[config.mk]
export PLATFORM = ihp-sg13g2
export DESIGN_NAME = rv32i_fetch_flat
export DESIGN_NICKNAME = d
export VERILOG_FILES = /design/src/rtl/rv32i_pkg.sv /design/src/rtl/rv32i_fetch_if.sv /design/src/rtl/rv32i_fetch_buf.sv /design/src/rtl/rv32i_fetch.sv /design/src/flat_wrapper.sv
export SDC_FILE = /design/constraint.sdc
export NUM_CORES = 1
export LEC_CHECK = 0
export ABC_AREA = 1
export BUFFER_PORTS_ARGS = -buffer_cell sg13g2_buf_2
export CORE_MARGIN = 20
export CORE_UTILIZATION = 50
export DETAILED_ROUTE_END_ITERATION = 12
export GPL_TIMING_DRIVEN = 0
export PLACE_DENSITY_LB_ADDON = 0.12
export SLEW_MARGIN = 20
export SYNTH_ARGS = -nofsm -noshare
export SYNTH_HDL_FRONTEND = slang
export SYNTH_SLANG_ARGS = --single-unit
[constraint.sdc]
create_clock -name clk -period 5.3 [get_ports clk]
set_clock_uncertainty 0.2 [all_clocks]
set_input_delay 1.59 -clock clk [delete_from_list [all_inputs] [get_ports clk]]
set_output_delay 1.59 -clock clk [all_outputs]
set_load 0.005 [all_outputs]
[src/rtl/rv32i_pkg.sv]
// Shared types and constants for the RV32I front end.
package rv32i_pkg;
    localparam int XLEN = 32;
    localparam logic [XLEN-1:0] RESET_PC_DEF = 32'h0000_0000;
    localparam logic [XLEN-1:0] NOP = 32'h0000_0013;

    typedef enum logic {
        RUN   = 1'b0,
        FAULT = 1'b1
    } fetch_state_e;

    typedef struct packed {
        logic [XLEN-1:0] instr;
        logic [XLEN-1:0] pc;
    } fetch_entry_t;
endpackage

[src/rtl/rv32i_fetch_if.sv]
// Instruction-memory request/response and decode handshake bundle for the fetch stage.
interface rv32i_fetch_if;
    import rv32i_pkg::*;

    logic            imem_req_valid;
    logic            imem_req_ready;
    logic [XLEN-1:0] imem_req_addr;
    logic            imem_rsp_valid;
    logic [XLEN-1:0] imem_rsp_data;
    logic            dec_valid;
    logic            dec_ready;
    logic [XLEN-1:0] dec_instr;
    logic [XLEN-1:0] dec_pc;
    logic [XLEN-1:0] dec_pc4;

    modport master (
        output imem_req_valid, imem_req_addr,
        input  imem_req_ready, imem_rsp_valid, imem_rsp_data,
        output dec_valid, dec_instr, dec_pc, dec_pc4,
        input  dec_ready
    );

    modport slave (
        input  imem_req_valid, imem_req_addr,
        output imem_req_ready, imem_rsp_valid, imem_rsp_data,
        input  dec_valid, dec_instr, dec_pc, dec_pc4,
        output dec_ready
    );
endinterface

[src/rtl/rv32i_fetch_buf.sv]
// Synchronous FIFO of {instr, pc} between instruction memory and decode.
module rv32i_fetch_buf
    import rv32i_pkg::*;
#(
    parameter int DEPTH = 2,
    parameter int CW    = $clog2(DEPTH) + 1
) (
    input  logic         clk,
    input  logic         rst,
    input  logic         push,
    input  logic         pop,
    input  logic         clear,
    input  fetch_entry_t wdata,
    output fetch_entry_t rdata,
    output logic [CW-1:0] count
);
    localparam int AW = $clog2(DEPTH);

    fetch_entry_t mem [DEPTH];
    logic [AW-1:0] wr_ptr;
    logic [AW-1:0] rd_ptr;

    // Pointers wrap naturally because DEPTH is a power of two.
    always_ff @(posedge clk or posedge rst) begin
        if (rst) begin
            wr_ptr <= '0;
            rd_ptr <= '0;
            count  <= '0;
            for (int i = 0; i < DEPTH; i++) mem[i] <= '0;
        end else if (clear) begin
            wr_ptr <= '0;
            rd_ptr <= '0;
            count  <= '0;
        end else begin
            if (push) begin
                mem[wr_ptr] <= wdata;
                wr_ptr      <= wr_ptr + AW'(1);
            end
            if (pop) rd_ptr <= rd_ptr + AW'(1);
            count <= count + CW'(push) - CW'(pop);
        end
    end

    assign rdata = mem[rd_ptr];
endmodule

[src/rtl/rv32i_fetch.sv]
// RV32I instruction-fetch stage: PC register, in-order imem requests, decode buffer.
// Optional misaligned-target trap: RV32I_FETCH_MISALIGN_TRAP_EN.
//
// state | meaning
// RUN   | normal fetch, requests issued under the buffer-space rule
// FAULT | misaligned redirect target seen; no requests, late responses dropped
module rv32i_fetch
    import rv32i_pkg::*;
#(
    parameter logic [31:0] RESET_PC  = RESET_PC_DEF,
    parameter int          BUF_DEPTH = 2
) (
    input  logic              clk,
    input  logic              rst,
    input  logic [XLEN-1:0]   next_pc_i,
    input  logic              redirect_i,
    rv32i_fetch_if.master     bus,
    output logic              fault
);
    localparam int CW = $clog2(BUF_DEPTH) + 1;
    localparam int SW = CW + 2;

    fetch_state_e    state_q, state_d;
    logic            live_q;
    logic [XLEN-1:0] fpc_q, rpc_q, target;
    logic [CW-1:0]   outst_q, drop_q, fifo_count;
    logic [SW-1:0]   in_use;
    logic            accept, rsp_drop, push, pop;
    fetch_entry_t    head, wentry;

`ifdef RV32I_FETCH_MISALIGN_TRAP_EN
    logic misaligned;
    assign misaligned = |next_pc_i[1:0];
    assign target     = next_pc_i;
`else
    assign target     = next_pc_i & ~32'h3;
`endif

    assign pop      = bus.dec_valid && bus.dec_ready;
    // Dropped responses still occupy a slot until they arrive.
    assign in_use   = SW'(outst_q) + SW'(drop_q) + SW'(fifo_count) - SW'(pop);
    assign bus.imem_req_valid = live_q && (state_q == RUN) && (in_use < SW'(BUF_DEPTH));
    assign bus.imem_req_addr  = fpc_q;
    assign accept   = bus.imem_req_valid && bus.imem_req_ready;
    assign rsp_drop = (drop_q != '0);
    assign push     = bus.imem_rsp_valid && !rsp_drop && !redirect_i && (state_q == RUN);

    always_ff @(posedge clk or posedge rst) begin
        if (rst) begin
            live_q  <= 1'b0;
            fpc_q   <= RESET_PC;
            rpc_q   <= RESET_PC;
            outst_q <= '0;
            drop_q  <= '0;
        end else begin
            live_q <= 1'b1;
            if (redirect_i) begin
                fpc_q   <= target;
                rpc_q   <= target;
                outst_q <= '0;
                drop_q  <= drop_q + outst_q + CW'(accept) - CW'(bus.imem_rsp_valid);
            end else begin
                if (accept) fpc_q <= fpc_q + 32'd4;
                if (push)   rpc_q <= rpc_q + 32'd4;
                outst_q <= outst_q + CW'(accept) - CW'(push);
                if (bus.imem_rsp_valid && rsp_drop) drop_q <= drop_q - CW'(1);
            end
        end
    end

    always_ff @(posedge clk or posedge rst) begin
        if (rst) state_q <= RUN;
        else     state_q <= state_d;
    end

    always_comb begin
        state_d = state_q;
`ifdef RV32I_FETCH_MISALIGN_TRAP_EN
        if (redirect_i) state_d = misaligned ? FAULT : RUN;
`endif
    end

`ifdef RV32I_FETCH_MISALIGN_TRAP_EN
    assign fault = (state_q == FAULT);
`else
    assign fault = 1'b0;
`endif

    assign wentry = '{instr: bus.imem_rsp_data, pc: rpc_q};

    rv32i_fetch_buf #(.DEPTH(BUF_DEPTH), .CW(CW)) u_buf (
        .clk   (clk),
        .rst   (rst),
        .push  (push),
        .pop   (pop),
        .clear (redirect_i),
        .wdata (wentry),
        .rdata (head),
        .count (fifo_count)
    );

    assign bus.dec_valid = (fifo_count != '0);
    assign bus.dec_instr = head.instr;
    assign bus.dec_pc    = head.pc;
    assign bus.dec_pc4   = head.pc + 32'd4;
endmodule

[src/flat_wrapper.sv]
// flat-port wrapper written by rule: the top's interface ports become plain ports
module rv32i_fetch_flat import rv32i_pkg::*;
#(
    parameter logic [31:0] RESET_PC  = RESET_PC_DEF,
    parameter int          BUF_DEPTH = 2
)
  (clk, rst, next_pc_i, redirect_i, fault, bus_imem_req_valid, bus_imem_req_addr, bus_imem_req_ready, bus_imem_rsp_valid, bus_imem_rsp_data, bus_dec_valid, bus_dec_instr, bus_dec_pc, bus_dec_pc4, bus_dec_ready);
  rv32i_fetch_if bus_i ();
  input  logic clk;
  input  logic rst;
  input  logic [XLEN-1:0] next_pc_i;
  input  logic redirect_i;
  output logic fault;
  output wire logic [$bits(bus_i.imem_req_valid)-1:0] bus_imem_req_valid;
  output wire logic [$bits(bus_i.imem_req_addr)-1:0] bus_imem_req_addr;
  input wire logic [$bits(bus_i.imem_req_ready)-1:0] bus_imem_req_ready;
  input wire logic [$bits(bus_i.imem_rsp_valid)-1:0] bus_imem_rsp_valid;
  input wire logic [$bits(bus_i.imem_rsp_data)-1:0] bus_imem_rsp_data;
  output wire logic [$bits(bus_i.dec_valid)-1:0] bus_dec_valid;
  output wire logic [$bits(bus_i.dec_instr)-1:0] bus_dec_instr;
  output wire logic [$bits(bus_i.dec_pc)-1:0] bus_dec_pc;
  output wire logic [$bits(bus_i.dec_pc4)-1:0] bus_dec_pc4;
  input wire logic [$bits(bus_i.dec_ready)-1:0] bus_dec_ready;
  assign bus_imem_req_valid = bus_i.imem_req_valid;
  assign bus_imem_req_addr = bus_i.imem_req_addr;
  assign bus_i.imem_req_ready = bus_imem_req_ready;
  assign bus_i.imem_rsp_valid = bus_imem_rsp_valid;
  assign bus_i.imem_rsp_data = bus_imem_rsp_data;
  assign bus_dec_valid = bus_i.dec_valid;
  assign bus_dec_instr = bus_i.dec_instr;
  assign bus_dec_pc = bus_i.dec_pc;
  assign bus_dec_pc4 = bus_i.dec_pc4;
  assign bus_i.dec_ready = bus_dec_ready;
  rv32i_fetch #(.RESET_PC(RESET_PC), .BUF_DEPTH(BUF_DEPTH)) u_core (.clk(clk), .rst(rst), .next_pc_i(next_pc_i), .redirect_i(redirect_i), .bus(bus_i), .fault(fault));
endmodule
==> results_tabular.tex, run 1 <==
\begin{tabular}{lr}
\hline
Metric & Value \\
\hline
\multicolumn{2}{l}{\textbf{Timing}} \\
Final clock period utilization by the worst path & 0.950 \\
Final-report max-slew violation count & 0 \\
Minimum clock period & 5.03 ns \\
WHS & roughly 0.084 ns \\
Total count of hold-check failures in the final report & 0 \\
Worst rel slew slack & 0.865 \\
Tightest Pin Transition & 0.339 ns \\
Maximum clock rate & 199 MHz \\
Max-fanout violation count & 1 \\
Least setup slack across all paths after layout & around 0.27 ns \\
Final-report setup violation count & 0 \\
\multicolumn{2}{l}{\textbf{Floorplan}} \\
Initial cell density of the core & 0.512 \\
Area enclosed by the die boundary & $\sim$53000 µm² \\
Area of the placeable core & 35000 µm² \\
Die outline width & 229 µm \\
Die Height & 229 µm \\
Placement row count & 49 \\
Tapcell Cnt & 0 \\
I/O pin total & 201 \\
\multicolumn{2}{l}{\textbf{Power}} \\
Relative contribution of the clock network to total power & 0.234 \\
Switching part of the total & 0.258 \\
Total design power & 5.79 mW \\
Leakage & approximately 950 nW \\
Switching power summed over all nets & 1.49 mW \\
Power per cell area & 263 nW/µm² \\
Combinational Power Share & 0.278 \\
Worst vdd rail ir drop & 9.62 mV \\
Flop pwr share & 0.488 \\
Internal & 4.29 mW \\
\multicolumn{2}{l}{\textbf{Drt}} \\
Routed wire length on Metal3 & a little under 20000 µm \\
Wire length the detailed router placed on Metal2 & between 20000 and 25000 µm \\
Metal4 Wirelength & 1460 µm \\
Overall routed net length & around 42000 µm \\
Number of violations reported at the end of detailed-routing iteration 0 & 421 \\
Final antenna-violating net count & 0 \\
Per-cell routed wire length & 28.1 µm \\
\# DRC & 0 \\
Via count & 8806 \\
Per-cell via count in the routed design & 5.93 \\
Router iterations before antenna repair & 5 \\
\multicolumn{2}{l}{\textbf{Outcome}} \\
Result of the run & complete, but fails checks \\
Violated checks & max-fanout violations \\
\multicolumn{2}{l}{\textbf{Worst setup path}} \\
Critical Path Most Common Cell & sg13g2\_nor3\_2 \\
Critical path startpoint & u\_core.u\_buf.rd\_ptr \\
Number of cell instances on the worst register-to-register path & 18 \\
Biggest cell delay along the critical path & 0.21 ns \\
Slack of the worst reg-to-reg path & 2.05 ns \\
Critical register-to-register path startpoint & u\_core.bus.imem\_req\_addr[2] \\
CP Buf/Inv Count & 7 \\
R2R Path End & u\_core.bus.imem\_req\_addr[31] \\
Setup crit start kind & flip-flop \\
Capturing element of the worst setup path & bus\_dec\_pc4[31] \\
Crit path cell chain & buf\_4 -> buf\_2 -> inv\_4 -> buf\_4 -> nand2\_1 -> nand2\_2 -> nand2\_2 -> nor3\_2 -> nand4\_1 -> buf\_2 -> nor3\_2 -> nand4\_1 -> nor3\_2 -> nand4\_1 -> nor3\_2 -> nand3\_1 -> buf\_4 -> nor3\_2 -> nand3\_1 -> nor3\_2 -> nand3\_1 -> nand2\_1 -> buf\_2 \\
Category of cells accounting for the largest share of critical-path delay & simple AND/OR/NAND/NOR gates \\
Critical path class & reg2out \\
Data required, critical path & 3.51 ns \\
Data arrival time at the worst-slack endpoint & 3.24 ns \\
Peak fanout along the critical path & 8 \\
CP Depth & 23 \\
Slowest library cell on the worst path & sg13g2\_nand3\_1 \\
Endpoint type of the worst setup path & primary output \\
\multicolumn{2}{l}{\textbf{Synthesis}} \\
Register bit total from synthesis & 193 \\
Number of synthesis warnings & 1 \\
Sequential cell area fraction in the yosys report & 0.527 \\
Post-synth cell types & 29 \\
Post-Syn Instances & 1141 \\
Primary FF master, synth & sg13g2\_dfrbpq\_1 \\
Syn\_area\_per\_cell & 15.7 µm² \\
Mapped cell area & between 15000 and 20000 µm² \\
\multicolumn{2}{l}{\textbf{Clocking}} \\
Clk slew on worst S/H paths & 0.03 ns \\
Total number of clock tree sinks & approximately 190 \\
Cell at the root of the clock tree & sg13g2\_buf\_8 \\
Largest buffer count on any clock path & 3 \\
Clock H-tree levels & 5 \\
Clock tree from TritonCTS & built \\
Hold-fix buffers, CTS & 0 \\
Clock latency reported for the late side of the worst-skew pair & 0.37 ns \\
Number of clock buffers inserted by TritonCTS & 49 \\
\multicolumn{2}{l}{\textbf{Layout}} \\
Share of layout cells above drive strength 1 & 0.187 \\
Synth-to-Final Area Change & 22.5\% \\
Multi-input gate area & 7260 µm² \\
Fill cells & 1841 \\
Seq. cell area & approximately 9500 µm² \\
Commonest non-fill, non-tap cell in the layout & sg13g2\_nand2\_1 \\
Net count of the finished layout & between 1500 and 2000 \\
N\_diodes & 0 \\
Post-route non-filler standard cell count & 1486 \\
Highest-count cells in the layout ignoring fill and taps & sg13g2\_nand2\_1, sg13g2\_dfrbpq\_1, sg13g2\_buf\_2 \\
Finished Cell Area & 22000 µm² \\
\multicolumn{2}{l}{\textbf{Placement}} \\
Routability cong. & 0.545 \\
Placed Instances & 1425 \\
Estimated wirelength of the detail-placed design & between 30000 and 40000 µm \\
Cell area after placement & 20400 µm² \\
Number of port buffers & 190 \\
Post-Place Setup Slack & -0.0116 ns \\
\multicolumn{2}{l}{\textbf{Global routing}} \\
Global route overflow & 0 \\
Vias in the first global route & 9128 \\
Maximum number of pins on one net before global-route repair & 17 \\
All-layer global routing usage & 0.104 \\
Wire length of the first global-routing pass & between 60000 and 70000 µm \\
Antenna violations before repair & 0 \\
\multicolumn{2}{l}{\textbf{Flow run}} \\
Max-capacitance violation count & 0 \\
\multicolumn{2}{l}{\textbf{Min path}} \\
Type of the worst min-delay path & reg2reg \\
Start point of the worst min-delay path & u\_core.u\_buf.mem[72] \\
\hline
\end{tabular}
worst min-delay path, stage by stage (launching register included):
cell,delay [ns]
sg13g2_dfrbpq_1,0.17
sg13g2_nand2_1,0.04
sg13g2_o21ai_1,0.04
cell type report:
cell class,count,area share
Sequential cell,193,0.430
Multi-Input combinational cell,750,0.330
Timing Repair Buffer,289,0.112
Clock buffer,49,0.0684
Inverter,131,0.0328
Buffer,65,0.0243
Tie cell,8,0.00264
Clock inverter,1,0.000247
metal layers:
layer	share of wire	GRT usage	vias to the layer above
Metal3	0.47	0.174	199
Metal1	-	-	4561
Metal4	0.035	0.00134	0
Metal2	0.50	0.249	4046
Metal5	0	0	-
Yosys cell counts, drive strengths merged (31+ instances only):
library cell | n | area, µm²
nor2 | 49 | 359
xnor2 | 51 | 740
o21ai | 188 | 1710
mux2 | 36 | 653
buf | 65 | 535
dfrbpq | 193 | 9450
nand2b | 57 | 517
inv | 131 | 722
nand3 | 32 | 290
nand2 | 214 | 1570
a22oi | 37 | 401
a21oi | 31 | 281
power by group through the flow:
stage / Clock (mW) / Sequential, mW / Combinational [mW]
after floorplan: 0 / 2.81 / 0.924
after global placement: 0 / 2.86 / 1.54
after detailed placement: 0 / 2.84 / 1.61
after CTS: 1.37 / 2.82 / 1.62
after global routing: 1.42 / 2.86 / 1.79
final: 1.35 / 2.82 / 1.61
cell families after synthesis:
family | after synthesis | share of synthesized area
flip-flops | 193 | 0.527
multiplexers | 36 | 0.0364
AO/OA/AOI/OAI | 258 | 0.134
AND/OR/NAND/NOR | 395 | 0.182
other | 2 | 0.000809
buffers and inverters | 196 | 0.0701
XOR/XNOR | 61 | 0.0493
per-stage QoR:
step	utilization	TNS [ns]
finish	0.628	0
global placement	0.563	-246.24
floorplan	-	0
global route	0.628	-0.0315
CTS	0.626	0
detailed placement	0.581	-0.0116
state kept, by name (all words and copies together), names as in the netlist:
name / flops
u_core.u_buf.wr_ptr: 1
u_core.u_buf.mem: 124
u_core.live_q: 1
u_core.u_buf.count: 2
u_core.bus.imem_req_addr: 30
u_core.drop_q: 2
u_core.rpc_q: 30
u_core.outst_q: 2
u_core.u_buf.rd_ptr: 1
how the worst min path moves through the flow:
stage	to	cells after the start
after floorplan	u_core.u_buf.mem[10]	2
after global placement	u_core.u_buf.mem[28]	2
after detailed placement	u_core.u_buf.mem[72]	2
after CTS	u_core.u_buf.mem[72]	2
after global routing	u_core.u_buf.mem[72]	2
final	u_core.u_buf.mem[72]	2
what timing repair did:
| item | in CTS | in global routing |
|---|---|---|
| gates resized for setup | 2 | 7 |
| endpoints found under the hold margin | 0 | 0 |
| setup buffers | 5 | 6 |
| pin swaps | 3 | 8 |
| endpoints found under the setup margin | 6 | 4 |
(Power assumes the default switching activity.)
==> inputs of run 2 (changes only) <==
CORE_UTILIZATION = 51   (was 50)
SETUP_SLACK_MARGIN = 0.1   (was unset)
==> run 2 against run 1 <==
The run still ends with max-fanout violations unresolved. Register-to-register slack is essentially flat. Critical endpoint is now bus_dec_pc4[8]. Critical path type unchanged. Final area grew 2.6%. Largest power group unchanged. Sequential share of layout area shrank 1.1 points. Via count grew 4.4%.
==> results_tabular.tex, run 2 (synthesis results as in run 1) <==
\begin{tabular}{lr}
\hline
Metric & Value \\
\hline
\multicolumn{2}{l}{\textbf{Outcome}} \\
Result of the run & complete, but fails checks \\
Violated checks & max-fanout violations \\
\multicolumn{2}{l}{\textbf{Timing}} \\
Total count of hold-check failures in the final report & 0 (unchanged) \\
Final-report setup violation count & 0 (unchanged) \\
Minimum clock period & 5.22 ns (+0.187 ns) \\
Post-route setup TNS & 0 ns (unchanged) \\
Maximum clock rate & 192 MHz (-3.6\%) \\
Tightest Pin Transition & 0.336 ns (-0.00290 ns) \\
Final-report max-slew violation count & 0 (unchanged) \\
Final clock period utilization by the worst path & 0.985 (+0.0353) \\
Worst rel slew slack & 0.866 (+0.00116) \\
WHS & 0.0853 ns (+0.00111 ns) \\
Least setup slack across all paths after layout & 0.0805 ns (-0.187 ns) \\
Max-fanout violation count & 1 (unchanged) \\
\multicolumn{2}{l}{\textbf{Drt}} \\
Number of violations reported at the end of detailed-routing iteration 0 & 473 (+12\%) \\
Final antenna-violating net count & 0 (unchanged) \\
Overall routed net length & 43300 µm (+3.9\%) \\
Per-cell routed wire length & 27.9 µm (-0.67\%) \\
Per-cell via count in the routed design & 5.91 (-0.22\%) \\
Router iterations before antenna repair & 5 (unchanged) \\
\# DRC & 0 (unchanged) \\
Via count & 9195 (+4.4\%) \\
\multicolumn{2}{l}{\textbf{Floorplan}} \\
Placement row count & 48 (-2.0\%) \\
Initial cell density of the core & 0.528 (+0.0160) \\
Tapcell Cnt & 0 (unchanged) \\
I/O pin total & 201 (unchanged) \\
Die Height & 228 µm (-0.81\%) \\
Area enclosed by the die boundary & 51800 µm² (-1.6\%) \\
Die outline width & 228 µm (-0.81\%) \\
Area of the placeable core & 34000 µm² (-3.0\%) \\
\multicolumn{2}{l}{\textbf{Worst setup path}} \\
Endpoint type of the worst setup path & primary output \\
Category of cells accounting for the largest share of critical-path delay & buffers and inverters \\
Critical Path Most Common Cell & sg13g2\_buf\_1 \\
Critical path class & reg2out \\
Slowest library cell on the worst path & sg13g2\_nor3\_1 \\
Number of cell instances on the worst register-to-register path & 18 (unchanged) \\
CP Buf/Inv Count & 29 (+22) \\
Peak fanout along the critical path & 8 (unchanged) \\
Biggest cell delay along the critical path & 0.25 ns (+0.04 ns) \\
Data arrival time at the worst-slack endpoint & 3.43 ns (+0.19 ns) \\
Setup crit start kind & flip-flop \\
Data required, critical path & 3.51 ns (about the same) \\
CP Depth & 35 (+52\%) \\
\multicolumn{2}{l}{\textbf{Placement}} \\
Estimated wirelength of the detail-placed design & 33100 µm (+0.36\%) \\
Cell area after placement & 20400 µm² (about the same) \\
Post-Place Setup Slack & -0.0326 ns (-0.0210 ns) \\
Number of port buffers & 190 (unchanged) \\
Placed Instances & 1425 (unchanged) \\
Routability cong. & 0.549 (+0.79\%) \\
\multicolumn{2}{l}{\textbf{Layout}} \\
Post-route non-filler standard cell count & 1555 (+4.6\%) \\
Number of flip-flops under the largest register name & 124 (unchanged) \\
Commonest non-fill, non-tap cell in the layout & sg13g2\_buf\_1 \\
Finished Cell Area & 22600 µm² (+2.6\%) \\
Core Util, Final & 0.665 (+0.0367) \\
N\_diodes & 0 (unchanged) \\
Highest-count cells in the layout ignoring fill and taps & sg13g2\_buf\_1, sg13g2\_nand2\_1, sg13g2\_buf\_2, sg13g2\_dfrbpq\_1, sg13g2\_o21ai\_1 \\
Net count of the finished layout & 1626 (+4.4\%) \\
Share of layout cells above drive strength 1 & 0.183 (-0.00380) \\
Synth-to-Final Area Change & 25.8\% \\
Largest Register & u\_core.u\_buf.mem \\
\multicolumn{2}{l}{\textbf{Power}} \\
Switching part of the total & 0.262 (+0.00377) \\
Total design power & 5.91 mW (+2.1\%) \\
Switching power summed over all nets & 1.55 mW (+3.6\%) \\
Worst vdd rail ir drop & 6.13 mV (-36\%) \\
Internal & 4.36 mW (+1.6\%) \\
Leakage & 859 nW (-9.6\%) \\
Flop pwr share & 0.479 (-0.009) \\
Combinational Power Share & 0.294 (+0.016) \\
Power per cell area & 262 nW/µm² (-0.47\%) \\
Relative contribution of the clock network to total power & 0.227 (-0.007) \\
\multicolumn{2}{l}{\textbf{Clocking}} \\
Total number of clock tree sinks & 193 (unchanged) \\
Largest buffer count on any clock path & 3 (unchanged) \\
Cell at the root of the clock tree & sg13g2\_buf\_8 \\
Number of clock buffers inserted by TritonCTS & 49 (unchanged) \\
Hold-fix buffers, CTS & 0 (unchanged) \\
Clock H-tree levels & 5 (unchanged) \\
Clock latency reported for the late side of the worst-skew pair & 0.37 ns (about the same) \\
Clock tree from TritonCTS & built \\
Clk slew on worst S/H paths & 0.03 ns (about the same) \\
\multicolumn{2}{l}{\textbf{Global routing}} \\
Maximum number of pins on one net before global-route repair & 17 (unchanged) \\
Antenna violations before repair & 0 (unchanged) \\
Global route overflow & 0 (unchanged) \\
All-layer global routing usage & 0.106 (+0.00220) \\
Vias in the first global route & 9077 (-0.56\%) \\
Wire length of the first global-routing pass & 63300 µm (+0.81\%) \\
\multicolumn{2}{l}{\textbf{Min path}} \\
Cell depth of the worst hold path & 2 (unchanged) \\
Type of the worst min-delay path & reg2reg \\
\multicolumn{2}{l}{\textbf{Flow run}} \\
Max-capacitance violation count & 0 (unchanged) \\
\hline
\end{tabular}
==> run 2: worst reg2reg max path, stage by stage, from the launching register on <==
cell and delay (ns):
sg13g2_dfrbpq_1 0.25, sg13g2_nand2_2 0.11, sg13g2_nor3_2 0.12, sg13g2_nand2_1 0.10
sg13g2_nor2b_1 0.11, sg13g2_nand2_1 0.12, sg13g2_nor3_2 0.15, sg13g2_nand4_1 0.28
sg13g2_nor3_2 0.20, sg13g2_nand4_1 0.27, sg13g2_nor3_2 0.17, sg13g2_nand3_1 0.22
sg13g2_nor3_2 0.16, sg13g2_nand3_1 0.22, sg13g2_nor3_2 0.17, sg13g2_nand2_1 0.10
sg13g2_nand2b_1 0.06, sg13g2_nand3_1 0.07, sg13g2_nand2_1 0.05
==> run 2: area by class of cell <==
class | count | area [µm²]
fillers | 1697 | 11400
plain buffers | 65 | 552
flip-flops and latches | 193 | 9450
tie cells | 8 | 58.1
inverters | 131 | 731
clock inverters | 1 | 5.44
repair buffers | 358 | 3010
clock buffers | 49 | 1500
multi-input cells | 750 | 7260
==> run 2: power groups by stage <==
stage	registers (mW)	logic (mW)	clock network, mW
3_3_place_gp	2.84	1.53	0
4_1_cts	2.83	1.62	1.35
3_5_place_dp	2.84	1.61	0
6_report	2.83	1.74	1.34
2_1_floorplan	2.80	0.924	0
5_1_grt	2.86	1.93	1.41
==> run 2: worst paths after layout <==
check                                             from                           end  slack (ns)
setup / recovery                   u_core.u_buf.rd_ptr                bus_dec_pc4[8]        0.08
hold / removal                    u_core.u_buf.mem[54]          u_core.u_buf.mem[54]        0.09
setup reg to reg           u_core.bus.imem_req_addr[2]  u_core.bus.imem_req_addr[31]        2.05
hold reg to reg                   u_core.u_buf.mem[54]          u_core.u_buf.mem[54]        0.09
max in group asynchronous                          rst          u_core.u_buf.mem[41]        2.71
min in group asynchronous                          rst              u_core.rpc_q[11]        1.55
==> run 2: metal layers <==
metal   global-route usage  wire length, µm  up-vias
Metal2               0.263            22100     4222
Metal5                   0                0        -
Metal1                   -                -     4706
Metal3               0.170            19300      267
Metal4             0.00315             1920        0
==> run 2: timing repair <==
item	CTS	global route
pin swaps	6	10
resized for setup	4	17
setup buffers	19	61
hold endpoints to repair	0	0
setup endpoints to repair	7	31
